--- config.mk ---
export PLATFORM = ihp-sg13g2
export DESIGN_NAME = pc_fetch
export DESIGN_NICKNAME = d
export VERILOG_FILES = /design/src/rtl/hap_pkg.sv /design/src/rtl/pc_fetch.sv
export SDC_FILE = /design/constraint.sdc
export NUM_CORES = 1
export LEC_CHECK = 0
export BUFFER_PORTS_ARGS = -buffer_cell sg13g2_buf_4
export CORE_MARGIN = 25
export CORE_UTILIZATION = 48
export DETAILED_ROUTE_END_ITERATION = 6
export GPL_TIMING_DRIVEN = 0
export PLACE_DENSITY_LB_ADDON = 0.25
export RECOVER_POWER = 25
export SLEW_MARGIN = 20
export SYNTH_ARGS = -nofsm -noshare
export SYNTH_HDL_FRONTEND = slang
export SYNTH_SLANG_ARGS = --single-unit
--- constraint.sdc ---
create_clock -name clk -period 1.3 [get_ports clk]
set_clock_uncertainty 0.15 [all_clocks]
set_input_delay 0.13 -clock clk [delete_from_list [all_inputs] [get_ports clk]]
set_output_delay 0.13 -clock clk [all_outputs]
set_load 0.02 [all_outputs]
--- src/rtl/hap_pkg.sv ---
// Shared definitions for the Harvard architecture processor.
// This package holds the default datapath widths, the fetch FSM state codes, and the
// branch/jump mode codes that the fetch stage shares with the compare-and-branch unit.
package hap_pkg;

  // Default instruction address / PC width and instruction word width
  localparam int HAP_ADDR_W  = 8;
  localparam int HAP_INSTR_W = 16;

  // Fetch FSM state encoding (plain constants so legacy tools can consume them)
  localparam logic [1:0] FS_IDLE   = 2'd0;
  localparam logic [1:0] FS_WAIT   = 2'd1;
  localparam logic [1:0] FS_HOLD   = 2'd2;
  localparam logic [1:0] FS_SQUASH = 2'd3;

  // Branch/jump modes decoded by the compare-and-branch unit
  typedef enum logic [2:0] {
    BR_NONE = 3'd0,
    BR_BEQ  = 3'd1,
    BR_BNE  = 3'd2,
    BR_BLT  = 3'd3,
    BR_BGE  = 3'd4,
    BR_JMP  = 3'd5,
    BR_JAL  = 3'd6
  } br_mode_t;

  // True in the states that keep a read outstanding at the instruction memory
  function automatic logic fetch_busy(input logic [1:0] st);
    return (st == FS_WAIT) || (st == FS_SQUASH);
  endfunction

endpackage

--- src/rtl/pc_fetch.sv ---
// Program counter and instruction-fetch stage.
// The block holds the PC and issues one read to the instruction memory at a time.
// It hands each fetched word, together with its PC, to decode through a valid/ready pair.
// A redirect from the compare-and-branch unit retargets the PC. A read that is already
// in flight is allowed to complete but its data is discarded (the SQUASH state).
module pc_fetch
  import hap_pkg::*;
#(
  parameter int                ADDR_W   = HAP_ADDR_W,
  parameter int                INSTR_W  = HAP_INSTR_W,
  parameter logic [ADDR_W-1:0] RESET_PC = '0
) (
  input  logic               clk,
  input  logic               rst_n,
  input  logic               redirect_valid,
  input  logic [ADDR_W-1:0]  redirect_addr,
  output logic               imem_req,
  output logic [ADDR_W-1:0]  imem_addr,
  input  logic               imem_ack,
  input  logic [INSTR_W-1:0] imem_rdata,
  output logic               if_valid,
  output logic [INSTR_W-1:0] if_instr,
  output logic [ADDR_W-1:0]  if_pc,
  input  logic               if_ready
);

  logic [1:0]        state;
  logic [1:0]        state_next;
  logic [ADDR_W-1:0] pc;
  logic [ADDR_W-1:0] pc_next;
  logic [ADDR_W-1:0] tgt;
  logic [ADDR_W-1:0] tgt_next;
  logic              capture;

  // The memory is always addressed by the PC register, so the address is stable while a request is open
  assign imem_addr = pc;

  // Next-state and PC selection; redirect outranks ack, which outranks if_ready
  always_comb begin
    state_next = state;
    pc_next    = pc;
    tgt_next   = tgt;
    capture    = 1'b0;
    case (state)
      FS_IDLE: begin
        // Any ack arriving here belongs to a request from before reset and is ignored
        if (redirect_valid) begin
          pc_next = redirect_addr;
        end
        state_next = FS_WAIT;
      end
      FS_WAIT: begin
        if (imem_ack) begin
          if (redirect_valid) begin
            // The word just returned is wrong-path, so re-fetch at the target straight away
            pc_next    = redirect_addr;
            state_next = FS_WAIT;
          end else begin
            capture    = 1'b1;
            state_next = FS_HOLD;
          end
        end else if (redirect_valid) begin
          // Keep the old request up until it completes; remember where to go afterwards
          tgt_next   = redirect_addr;
          state_next = FS_SQUASH;
        end
      end
      FS_SQUASH: begin
        if (redirect_valid) begin
          tgt_next = redirect_addr;
        end
        if (imem_ack) begin
          pc_next    = redirect_valid ? redirect_addr : tgt;
          state_next = FS_WAIT;
        end
      end
      FS_HOLD: begin
        if (redirect_valid) begin
          pc_next    = redirect_addr;
          state_next = FS_WAIT;
        end else if (if_ready) begin
          // Sequential fetch; wraps from the top of the address space back to zero
          pc_next    = pc + ADDR_W'(1);
          state_next = FS_WAIT;
        end
      end
      default: begin
        state_next = FS_IDLE;
      end
    endcase
  end

  // State, PC, pending target and registered outputs
  always_ff @(posedge clk or negedge rst_n) begin
    if (!rst_n) begin
      state    <= FS_IDLE;
      pc       <= RESET_PC;
      tgt      <= '0;
      imem_req <= 1'b0;
      if_valid <= 1'b0;
      if_instr <= '0;
      if_pc    <= '0;
    end else begin
      state    <= state_next;
      pc       <= pc_next;
      tgt      <= tgt_next;
      imem_req <= fetch_busy(state_next);
      if_valid <= (state_next == FS_HOLD);
      if (capture) begin
        if_instr <= imem_rdata;
        if_pc    <= pc;
      end
    end
  end

endmodule

==> results.md, run 1 <==
* Status: finished clean
* Max-fanout violation count at 0
* DR WL/cell at 28.5 um
* Crit path DAT at ~1.2 ns
* # diodes at 0
* Vias at about 1800
* Total CTS buffers at 9
* Initial antenna violation count at 0
* CTS tree: built
* Final wirelength at a little under 9000 um
* Die height at approximately 140 um
* Register bit count reported by yosys at 43
* Mapped cell area at 0.00381 mm^2
* Fmax at 0.793 GHz
* PnR worst setup slack at approximately 0.038 ns
* Tot Pwr at around 4.7 mW
* Rows at 23
* # clock sinks at 43
* Number of global-route vias before repair at ~1900
* Boundary Pins at 63
* Metal4 Routed Length at slightly below 200 um
* Clock Latency Late Sink at roughly 0.22 ns
* Clock slew at reported path FFs at roughly 0.05 ns
* H-tree Lvls at 3
* CP Class: reg -> reg
* Pwr/cell area at just over 800 mW/mm^2
* Final Hold Vio Count at 0
* Hold Crit Class: in -> reg
* Tot GR Track Use at under 10%
* Gate Count Post-Synth at roughly 190
* Pin count of the biggest net entering global routing at 9
* TritonRoute pass-1 iters at 4
* Placed Instances at roughly 270
* Post-DRT Antenna Nets at 0
* Dpl ws at -0.445 ns
* DIE WIDTH at between 100 and 150 um
* Max-Cap Viols at 0
* First-pass GRT wire length at 13400 um
* Pleak at ~190 nW
* Hold_ws at 0.0315 ns
* Yosys warns at 1
* Post-Syn Nets at about 220
* Synth top area share at between 50% and 60%
* Metal2 WL at roughly 4800 um
* Top cells by area, synth: dfrbpq_1, mux2_1, o21ai_1
* Critical Path End Type: flip-flop
* Yosys cell types at 29
* Setup violations, final at 0
* Final Max Slew Viols at 0
* DP Wirelength at roughly 6400 um
* Post-synthesis sequential area ratio at between 50 and 60%
* Slew @ Worst Pin at 0.380 ns
* Max rail drop VDD at 8.16 mV
* CP Launch Type: flip-flop
* CTS max path bufs at 2
* Initial Utilization at 49.6%
* N_taps at 0
* Fin cells at 311
* CP Max Fanout at 8
* DR iter-0 viols at ~150
* Syn-to-layout area delta at 47.9%
* Yosys top cell by area: dfrbpq_1
* Core footprint at roughly 0.0077 mm^2
* IO Port Bufs at 61
* RSZ-0062 raised after global routing: true
* Share of layout cells above drive strength 1 at between 30% and 40%
* Drt drc at 0
* Avg Cell Area, Syn at 20.4 um^2
* Crit share post-route at a little over nine tenths
* Max-slew headroom at a little over four fifths
* CP required at roughly 1.2 ns
* Final #Nets at approximately 340
* Via density at around 5.8
* Die area at 0.0193 mm^2
* Root cell of the clock tree: buf_4
* Global placer's final weighted congestion at 0.532
* Gr ovfl total at 0
* DR WL Metal3 at 3930 um
* Fin crit period at 1.26 ns
worst paths after layout:
path | from | end | slack (ns) | cells after the start
setup / recovery | state[0]$_DFF_PN0_ | imem_addr[4]$_DFFE_PN0P_ | 0.04 | 8
hold / removal | imem_ack | state[1]$_DFF_PN0_ | 0.03 | 3
setup reg to reg | state[0]$_DFF_PN0_ | imem_addr[4]$_DFFE_PN0P_ | 0.04 | 8
hold reg to reg | if_pc[4]$_DFFE_PN0P_ | if_pc[4]$_DFFE_PN0P_ | 0.15 | 2
max in group asynchronous | rst_n | if_instr[6]$_DFFE_PN0P_ | 0.39 | 3
min in group asynchronous | rst_n | if_pc[7]$_DFFE_PN0P_ | 0.21 | 2
per-layer routing:
metal / track usage (%) / share of wire, %
Metal3: 10.1 / 44
Metal5: 0 / 0
Metal4: 0 / 2.2
Metal2: 15.9 / 54
flip-flops by register name, indices dropped and copies added, names as in the netlist:
| register | flops |
|---|---|
| if_instr | 16 |
| if_pc | 8 |
| imem_addr | 8 |
| tgt | 8 |
| state | 2 |
| if_valid | 1 |
stage by stage:
step	utilization, %	setup TNS (ns)	instance area [um^2]
2_1_floorplan	-	0	3810
3_3_place_gp	61.1	0	4690
3_5_place_dp	62.8	-8.55	4820
4_1_cts	71.4	0	5480
5_1_grt	73.3	-0.0309	5630
6_report	73.3	0	5630
placed cells by master (no fill, tap or decap):
cell           count
a22oi_1            2
nand3_1            4
buf_8              7
o21ai_1           19
buf_2              3
nor2_1             3
dfrbpq_1          42
a221oi_1           4
and4_1             1
buf_4             70
or4_1              1
buf_1             19
nand2_1           16
dlygate4sd3_1     25
mux2_1            29
and2_1             2
a21o_1             1
inv_1             14
nand4_1            2
dfrbpq_2           1
nor2b_2            3
buf_16             4
and3_1             5
xnor2_1            3
nor4_2             2
nor3_1             6
nand2b_1           4
nand3b_1           1
a21oi_1           12
nor2b_1            1
dlygate4sd2_1      1
nor2_2             2
or3_2              1
nor3_2             1
area by class of cell:
class | count | area (um^2)
timing repair buffer | 111 | 1670
sequential | 43 | 2110
multi-input combinational | 125 | 1500
inverter | 9 | 49.0
clock inverter | 5 | 27.2
buffer | 9 | 154
fill | 319 | 2050
clock buffer | 9 | 131
synthesized netlist by cell type, drive strengths merged:
| cell | count |
|---|---|
| a21o | 1 |
| a21oi | 12 |
| a221oi | 4 |
| a22oi | 2 |
| and2 | 2 |
| and3 | 5 |
| and4 | 1 |
| buf | 10 |
| dfrbpq | 43 |
| inv | 9 |
| mux2 | 29 |
| nand2 | 16 |
| nand2b | 4 |
| nand3 | 4 |
| nand3b | 1 |
| nand4 | 2 |
| nor2 | 5 |
| nor2b | 4 |
| nor3 | 7 |
| nor4 | 2 |
| o21ai | 19 |
| or3 | 1 |
| or4 | 1 |
| xnor2 | 3 |
cells by family after synthesis:
family,count (synthesis),synth area share (%)
AO/OA/AOI/OAI,38,9.81
XOR/XNOR,3,1.14
buffers and inverters,19,5.96
flip-flops,43,55.3
multiplexers,29,13.8
AND/OR/NAND/NOR,55,14.0
timing repair:
action                                 4_1_cts  5_1_grt
endpoints found under the hold margin       28        0
setup endpoints to repair                   39       27
setup buffers                                3        4
resized for setup                           17       12
hold buffers                                25        0
pin swaps                                    2        3
worst max-delay path, cell delays in order, from the launching register on:
cell	delay [ns]
dfrbpq_2	0.20
buf_8	0.08
buf_16	0.07
nor2b_2	0.08
or3_2	0.18
buf_8	0.09
buf_16	0.07
nor4_2	0.14
a221oi_1	0.06
power by group:
part,switching [mW],internal (mW),total [mW]
Sequential,0.216,2.38,2.60
Combinational,0.659,0.831,1.49
Clock,0.302,0.266,0.569
No activity file was read; power rests on OpenSTA's default activity.
==> run 2: changes to the inputs <==
--- a/config.mk
+++ b/config.mk
@@ -6,8 +6,8 @@
 export NUM_CORES = 1
 export LEC_CHECK = 0
 export BUFFER_PORTS_ARGS = -buffer_cell sg13g2_buf_4
-export CORE_MARGIN = 25
-export CORE_UTILIZATION = 48
+export CORE_MARGIN = 20
+export CORE_UTILIZATION = 31
 export DETAILED_ROUTE_END_ITERATION = 6
 export GPL_TIMING_DRIVEN = 0
 export PLACE_DENSITY_LB_ADDON = 0.25
==> run 2 against run 1 <==
  * First-iteration DRC count decreased by 68%
  * Hold slack got worse by 0.016 ns
  * Register-to-register slack about the same
  * Wire length decreased by 2.7%
  * Critical path depth decreased by 1
  * Global-route usage decreased by 1.1 points
  * Sequential share of layout area increased by 0.41 points
  * Final cell count decreased by 0.32%
  * Clock-buffer cell count unchanged
  * Maximum frequency about the same
  * Die area increased by 18%
  * Clock power increased by 2%
  * Critical path type unchanged
  * Largest cell class unchanged
==> results.md, run 2 (same netlist as run 1, synthesis figures left out) <==
* Status: finished clean
* Max-fanout violation count at 0 (unchanged)
* Max-slew headroom at 85.9% (+1.0 points)
* Hold Path End: state[1]$_DFF_PN0_
* Total CTS buffers at 9 (unchanged)
* R2r worst-path depth at 7 (-1)
* Die area at 0.0228 mm^2 (+18%)
* Reg-to-reg slack, setup at 0.04 ns (about the same)
* Fmax at 0.792 GHz (about the same)
* Dpl ws at -0.467 ns (-0.0227 ns)
* Number of global-route vias before repair at 1946 (+2.3%)
* Rows at 28 (+22%)
* CP Launch Type: flip-flop
* Post-DRT Antenna Nets at 0 (unchanged)
* CP Max Fanout at 8 (unchanged)
* Via density at 5.74 (-0.90%)
* Gr ovfl total at 0 (unchanged)
* Max-Cap Viols at 0 (unchanged)
* Final Max Slew Viols at 0 (unchanged)
* Commonest non-fill, non-tap cell in the layout: buf_4
* H-tree Lvls at 3 (unchanged)
* Pleak at 431 nW (+130%)
* Tot GR Track Use at 5.23% (-1.1 points)
* Pin count of the biggest net entering global routing at 9 (unchanged)
* DR iter-0 viols at 46 (-68%)
* Crit share post-route at 97.1% (about the same)
* PnR worst setup slack at 0.0377 ns (-0.000576 ns)
* DIE WIDTH at 151 um (+8.5%)
* Core footprint at 0.0117 mm^2 (+52%)
* CTS tree: built
* Critical Path End Type: flip-flop
* Metal2 WL at 4300 um (-9.6%)
* Pwr/cell area at 831 mW/mm^2 (+0.55%)
* RR Endpoint: imem_addr[4]$_DFFE_PN0P_
* Initial antenna violation count at 0 (unchanged)
* Hold Crit Class: in -> reg
* First-pass GRT wire length at 12800 um (-4.5%)
* Clock Latency Late Sink at 0.23 ns (about the same)
* DR WL/cell at 27.9 um (-2.4%)
* Global placer's final weighted congestion at 0.484 (-9.0%)
* Setup violations, final at 0 (unchanged)
* Final wirelength at 8640 um (-2.7%)
* Share of layout cells above drive strength 1 at 29.7% (-0.55 points)
* # clock sinks at 43 (unchanged)
* Final Hold Vio Count at 0 (unchanged)
* Drt drc at 0 (unchanged)
* Initial Utilization at 32.6% (-17 points)
* DR WL Metal3 at 4280 um (+8.9%)
* Metal4 Routed Length at 64 um (-67%)
* DP Wirelength at 6410 um (-0.22%)
* Die height at 151 um (+8.5%)
* RSZ-0062 raised after global routing: true
* N_taps at 0 (unchanged)
* CTS max path bufs at 2 (unchanged)
* Max reg flops at 16 (unchanged)
* TritonRoute pass-1 iters at 4 (unchanged)
* Max rail drop VDD at 6.49 mV (-21%)
* # diodes at 0 (unchanged)
* IO Port Bufs at 61 (unchanged)
* Crit path DAT at 1.20 ns (about the same)
* CP required at 1.24 ns (about the same)
* Worst Hold Depth at 3 (unchanged)
* Final #Nets at 336 (-0.30%)
* Slew @ Worst Pin at 0.354 ns (-0.0261 ns)
* Setup_tns at 0 ns (unchanged)
* Largest reg by FF count: if_instr
* Vias at 1779 (-1.2%)
* Clock slew at reported path FFs at 0.05 ns (about the same)
* Fin crit period at 1.26 ns (+0.000576 ns)
* Syn-to-layout area delta at 46.3%
* RR Startpoint: state[0]$_DFF_PN0_
* Root cell of the clock tree: buf_4
* Most frequent cells in the layout: buf_4, dfrbpq_1, mux2_1, dlygate4sd3_1, buf_1
* CP Class: reg -> reg
* Boundary Pins at 63 (unchanged)
* Hold Startpoint: imem_ack
* Fill count at 661 (+110%)
run 2: routing by layer:
metal / vias to the layer above / track usage [%] / part of all wire (%)
Metal1: 947 / - / -
Metal2: 820 / 11.6 / 50
Metal3: 12 / 9.41 / 49
Metal4: 0 / 0.0822 / 0.74
Metal5: - / 0 / 0
run 2: stage by stage:
stage | total power [mW] | instances | utilization, % | hold WS [ns] | area (um^2)
6_report | 4.63 | 310 | 47.7 | 0.0152 | 5570
5_1_grt | 4.84 | 310 | 47.7 | 0.0103 | 5570
4_1_cts | 4.65 | 308 | 47.0 | 0.00756 | 5500
3_5_place_dp | 3.98 | 266 | 41.3 | 0.130 | 4820
3_3_place_gp | 3.95 | 248 | 40.2 | 0.125 | 4690
2_1_floorplan | 3.26 | 187 | - | 0.0756 | 3810
run 2: area by class of cell:
class	count	area (um^2)	share of cell area, %
flip-flops and latches	43	2110	37.9
repair buffers	110	1600	28.8
multi-input cells	125	1500	26.9
plain buffers	9	154	2.77
clock buffers	9	131	2.35
inverters	9	49.0	0.879
clock inverters	5	27.2	0.489
run 2: critical path, stage by stage (launching register included):
cell and delay [ns]:
dfrbpq_2 0.20, buf_8 0.07, buf_4 0.10, nor3_2 0.05, or3_2 0.21, buf_8 0.09
buf_4 0.09, a221oi_1 0.15
run 2: how the worst max path moves through the flow:
stage,start,end,depth (start not counted)
finish,state[0]$_DFF_PN0_,imem_addr[4]$_DFFE_PN0P_,7
global route,state[0]$_DFF_PN0_,imem_addr[0]$_DFFE_PN0P_,5
CTS,state[1]$_DFF_PN0_,if_instr[8]$_DFFE_PN0P_,9
detailed placement,state[1]$_DFF_PN0_,if_instr[8]$_DFFE_PN0P_,9
global placement,state[0]$_DFF_PN0_,tgt[1]$_DFFE_PN0P_,4
floorplan,state[0]$_DFF_PN0_,imem_addr[4]$_DFFE_PN0P_,6
run 2: power by group:
group	switching, mW	internal, mW
combinational	0.650	0.810
sequential	0.210	2.38
clock	0.311	0.266
run 2: repair_timing:
action                                  4_1_cts  5_1_grt
setup buffers                                 3        3
endpoints found under the setup margin       40       18
resized for setup                            18        8
hold endpoints to repair                     27        0
pin swaps                                     2        3
hold buffers                                 25        0
==> run 3: changes to the inputs <==
--- a/config.mk
+++ b/config.mk
@@ -5,6 +5,7 @@
 export SDC_FILE = /design/constraint.sdc
 export NUM_CORES = 1
 export LEC_CHECK = 0
+export ABC_AREA = 1
 export BUFFER_PORTS_ARGS = -buffer_cell sg13g2_buf_4
 export CORE_MARGIN = 20
 export CORE_UTILIZATION = 31
==> run 3 against run 2 <==
  * Wire length is 3.9% lower
  * Sequential share of layout area is 1.8 points higher
  * Clock-buffer cell count unchanged
==> results.md, run 3 <==
* Status: finished clean
* CP Launch Type: flip-flop
* Critical Path End Type: flip-flop
* CTS max path bufs at 2 (unchanged)
* Pin count of the biggest net entering global routing at 9 (unchanged)
* Setup_tns at 0 ns (unchanged)
* Max-fanout violation count at 0 (unchanged)
* N_taps at 0 (unchanged)
* Dpl ws at -0.424 ns (+0.0434 ns)
* DP Wirelength at 6300 um (-1.8%)
* R2r worst-path depth at 10 (+3)
* Die area at 0.0220 mm^2 (-3.4%)
* Fill count at 635 (-3.9%)
* Yosys warns at 1 (unchanged)
* Final Hold Vio Count at 0 (unchanged)
* Hold_ws at 0.00727 ns (-0.00791 ns)
* Initial antenna violation count at 0 (unchanged)
* Gate Count Post-Synth at 204 (+9.1%)
* Number of global-route vias before repair at 1924 (-1.1%)
* Fin util at 48.3% (+0.64 points)
* Core footprint at 0.0110 mm^2 (-5.7%)
* Top cells by area, synth: dfrbpq_1, mux2_1, nand2_1
* CP Max Fanout at 7 (-1)
* Gr ovfl total at 0 (unchanged)
* CP Depth at 10 (+3)
* Worst-path cell chain: inv_8, buf_16, nor2_2, buf_8, nand3b_1, nand2_2, buf_8, buf_16, a221oi_1, a22oi_1
* PnR worst setup slack at 0.0443 ns (+0.00659 ns)
* Max-slew headroom at 90.4% (+4.5 points)
* CP Class: reg -> reg
* Fmax at 0.796 GHz (+0.52%)
* Post-DRT Antenna Nets at 0 (unchanged)
* Max rail drop VDD at 10.4 mV (+60%)
* Placed Instances at 283 (+6.4%)
* Crit share post-route at 96.6% (-0.51 points)
* Root cell of the clock tree: buf_4
* Die height at 148 um (-1.7%)
* Largest reg by FF count: if_instr
* Post-Syn Nets at 233 (+7.9%)
* Register bit count reported by yosys at 43 (unchanged)
* P_int at 3.12 mW (-9.7%)
* H-tree Lvls at 3 (unchanged)
* Global placer's final weighted congestion at 0.488 (+0.85%)
* Max reg flops at 16 (unchanged)
* Vias at 1789 (+0.56%)
* Reg power frac at 57.8% (+1.8 points)
* DR iter-0 viols at 101 (+120%)
* Fin cells at 328 (+5.8%)
* Clock slew at reported path FFs at 0.05 ns (about the same)
* Clock Latency Late Sink at 0.23 ns (about the same)
* TritonRoute pass-1 iters at 4 (unchanged)
* CP required at 1.25 ns (about the same)
* Rows at 27 (-3.6%)
* DR WL/cell at 25.3 um (-9.2%)
* Pleak at 399 nW (-7.6%)
* Worst Hold Depth at 3 (unchanged)
* Psw at 1.01 mW (-14%)
* Final #Nets at 354 (+5.4%)
* First-pass GRT wire length at 12400 um (-3.2%)
* Metal2 WL at 4290 um (-0.23%)
* Clock group share of total power at 13.9% (+1.4 points)
* Total CTS buffers at 9 (unchanged)
* Avg Cell Area, Syn at 17.8 um^2 (-13%)
* Fin crit period at 1.26 ns (-0.00659 ns)
* Via density at 5.45 (-5.0%)
* Post-synthesis sequential area ratio at 58.0% (+2.7 points)
* DIE WIDTH at 148 um (-1.7%)
* Top cells by count, synth: dfrbpq_1, nand2_1, inv_1
* Hold Crit Class: in -> reg
* Most frequent cells in the layout: buf_4, dfrbpq_1, nand2_1, inv_1, buf_1
* Final Max Slew Viols at 0 (unchanged)
* Initial Utilization at 33.0% (+0.36 points)
* Tot GR Track Use at 5.15% (-0.076 points)
* Synth Flop Type: dfrbpq_1
* IO Port Bufs at 62 (+1.6%)
* DR WL Metal3 at 3840 um (-10%)
* Syn-to-layout area delta at 46.6%
* Top-count cell post-synth: dfrbpq_1
* Critical-path top delay cell: dfrbpq_2
* Pwr/cell area at 776 mW/mm^2 (-6.6%)
* Logic pwr share at 28.2% (-3.3 points)
* DR top layer: Metal4
* Register area at 0.00211 mm^2 (+0.26%)
* Max-Cap Viols at 0 (unchanged)
* RSZ-0062 raised after global routing: true
* # diodes at 0 (unchanged)
* CP max stage delay at 0.23 ns (+0.02 ns)
* # clock sinks at 43 (unchanged)
* Setup violations, final at 0 (unchanged)
* Synth top area share at 58.0% (+2.7 points)
* Crit-path leading delay family: buffers and inverters
* Boundary Pins at 63 (unchanged)
* Area of the multi-input gates at 0.00129 mm^2 (-14%)
* Commonest non-fill, non-tap cell in the layout: buf_4
* Mapped cell area at 0.00363 mm^2 (-4.6%)
* Final wirelength at 8300 um (-3.9%)
* Sw frac at 24.4% (-0.87 points)
* Yosys cell types at 23 (-21%)
* Yosys top cell by area: dfrbpq_1
* Drt drc at 0 (unchanged)
* Share of layout cells above drive strength 1 at 29.3% (-0.41 points)
* Crit path DAT at 1.21 ns (about the same)
* Crit path buf inv count at 5 (+1)
* CTS tree: built
* Slew @ Worst Pin at 0.241 ns (-0.113 ns)
* Metal4 Routed Length at 173 um (+170%)
==> run 3: worst paths after layout <==
path                                       from                        to  slack [ns]
max                          state[1]$_DFF_PN0_  imem_addr[1]$_DFFE_PN0P_        0.04
max in group asynchronous                 rst_n        tgt[5]$_DFFE_PN0P_        0.38
max reg2reg                  state[1]$_DFF_PN0_  imem_addr[1]$_DFFE_PN0P_        0.04
min in group asynchronous                 rst_n        state[1]$_DFF_PN0_        0.31
min                            redirect_addr[2]  imem_addr[2]$_DFFE_PN0P_       0.007
min reg2reg                if_pc[4]$_DFFE_PN0P_      if_pc[4]$_DFFE_PN0P_        0.14
==> run 3: cell type report <==
| class | count | area share, % |
|---|---|---|
| clock inverter | 5 | 0.511 |
| inverter | 27 | 3.03 |
| sequential | 43 | 39.7 |
| buffer | 8 | 1.64 |
| multi-input combinational | 126 | 24.3 |
| clock buffer | 9 | 2.45 |
| timing repair buffer | 110 | 28.4 |
==> run 3: worst min-delay path, delay by kind of cell <==
kind	cells	cell delay (ns)
AO/OA/AOI/OAI	2	0.12
buffers and inverters	1	0.07
==> run 3: logic make-up after synthesis <==
logic type | Yosys count | synth area share (%)
flops | 43 | 58.0
compound gates | 53 | 14.8
buf+inv | 35 | 6.79
mux | 16 | 7.99
simple gates | 57 | 12.4
==> run 3: metrics by stage <==
stage | total power [mW] | cell area (um^2)
after floorplan | 2.90 | 3630
final | 4.13 | 5330
after detailed placement | 3.49 | 4660
after global placement | 3.45 | 4530
after global routing | 4.33 | 5330
after CTS | 4.12 | 5180
==> run 3: timing repair <==
| item | 4_1_cts | 5_1_grt |
|---|---|---|
| gates cloned | 0 | 0 |
| pin swaps | 2 | 6 |
| hold buffers | 18 | 0 |
| hold endpoints to repair | 18 | 0 |
| endpoints found under the setup margin | 25 | 35 |
| setup buffers | 5 | 9 |
| gates resized for setup | 10 | 14 |
==> run 3: per-layer routing <==
layer / vias to the layer above / GRT usage (%)
Metal3: 27 / 8.46
Metal4: 0 / 0
Metal1: 970 / -
Metal2: 792 / 12.6
Metal5: - / 0
==> run 3: power groups by stage <==
stage                     Combinational, mW  Sequential (mW)  Clock [mW]
final                                  1.17             2.39       0.576
after detailed placement               1.08             2.41           0
after CTS                              1.13             2.39       0.594
after floorplan                       0.352             2.55           0
after global routing                   1.28             2.42       0.637
after global placement                 1.05             2.39           0
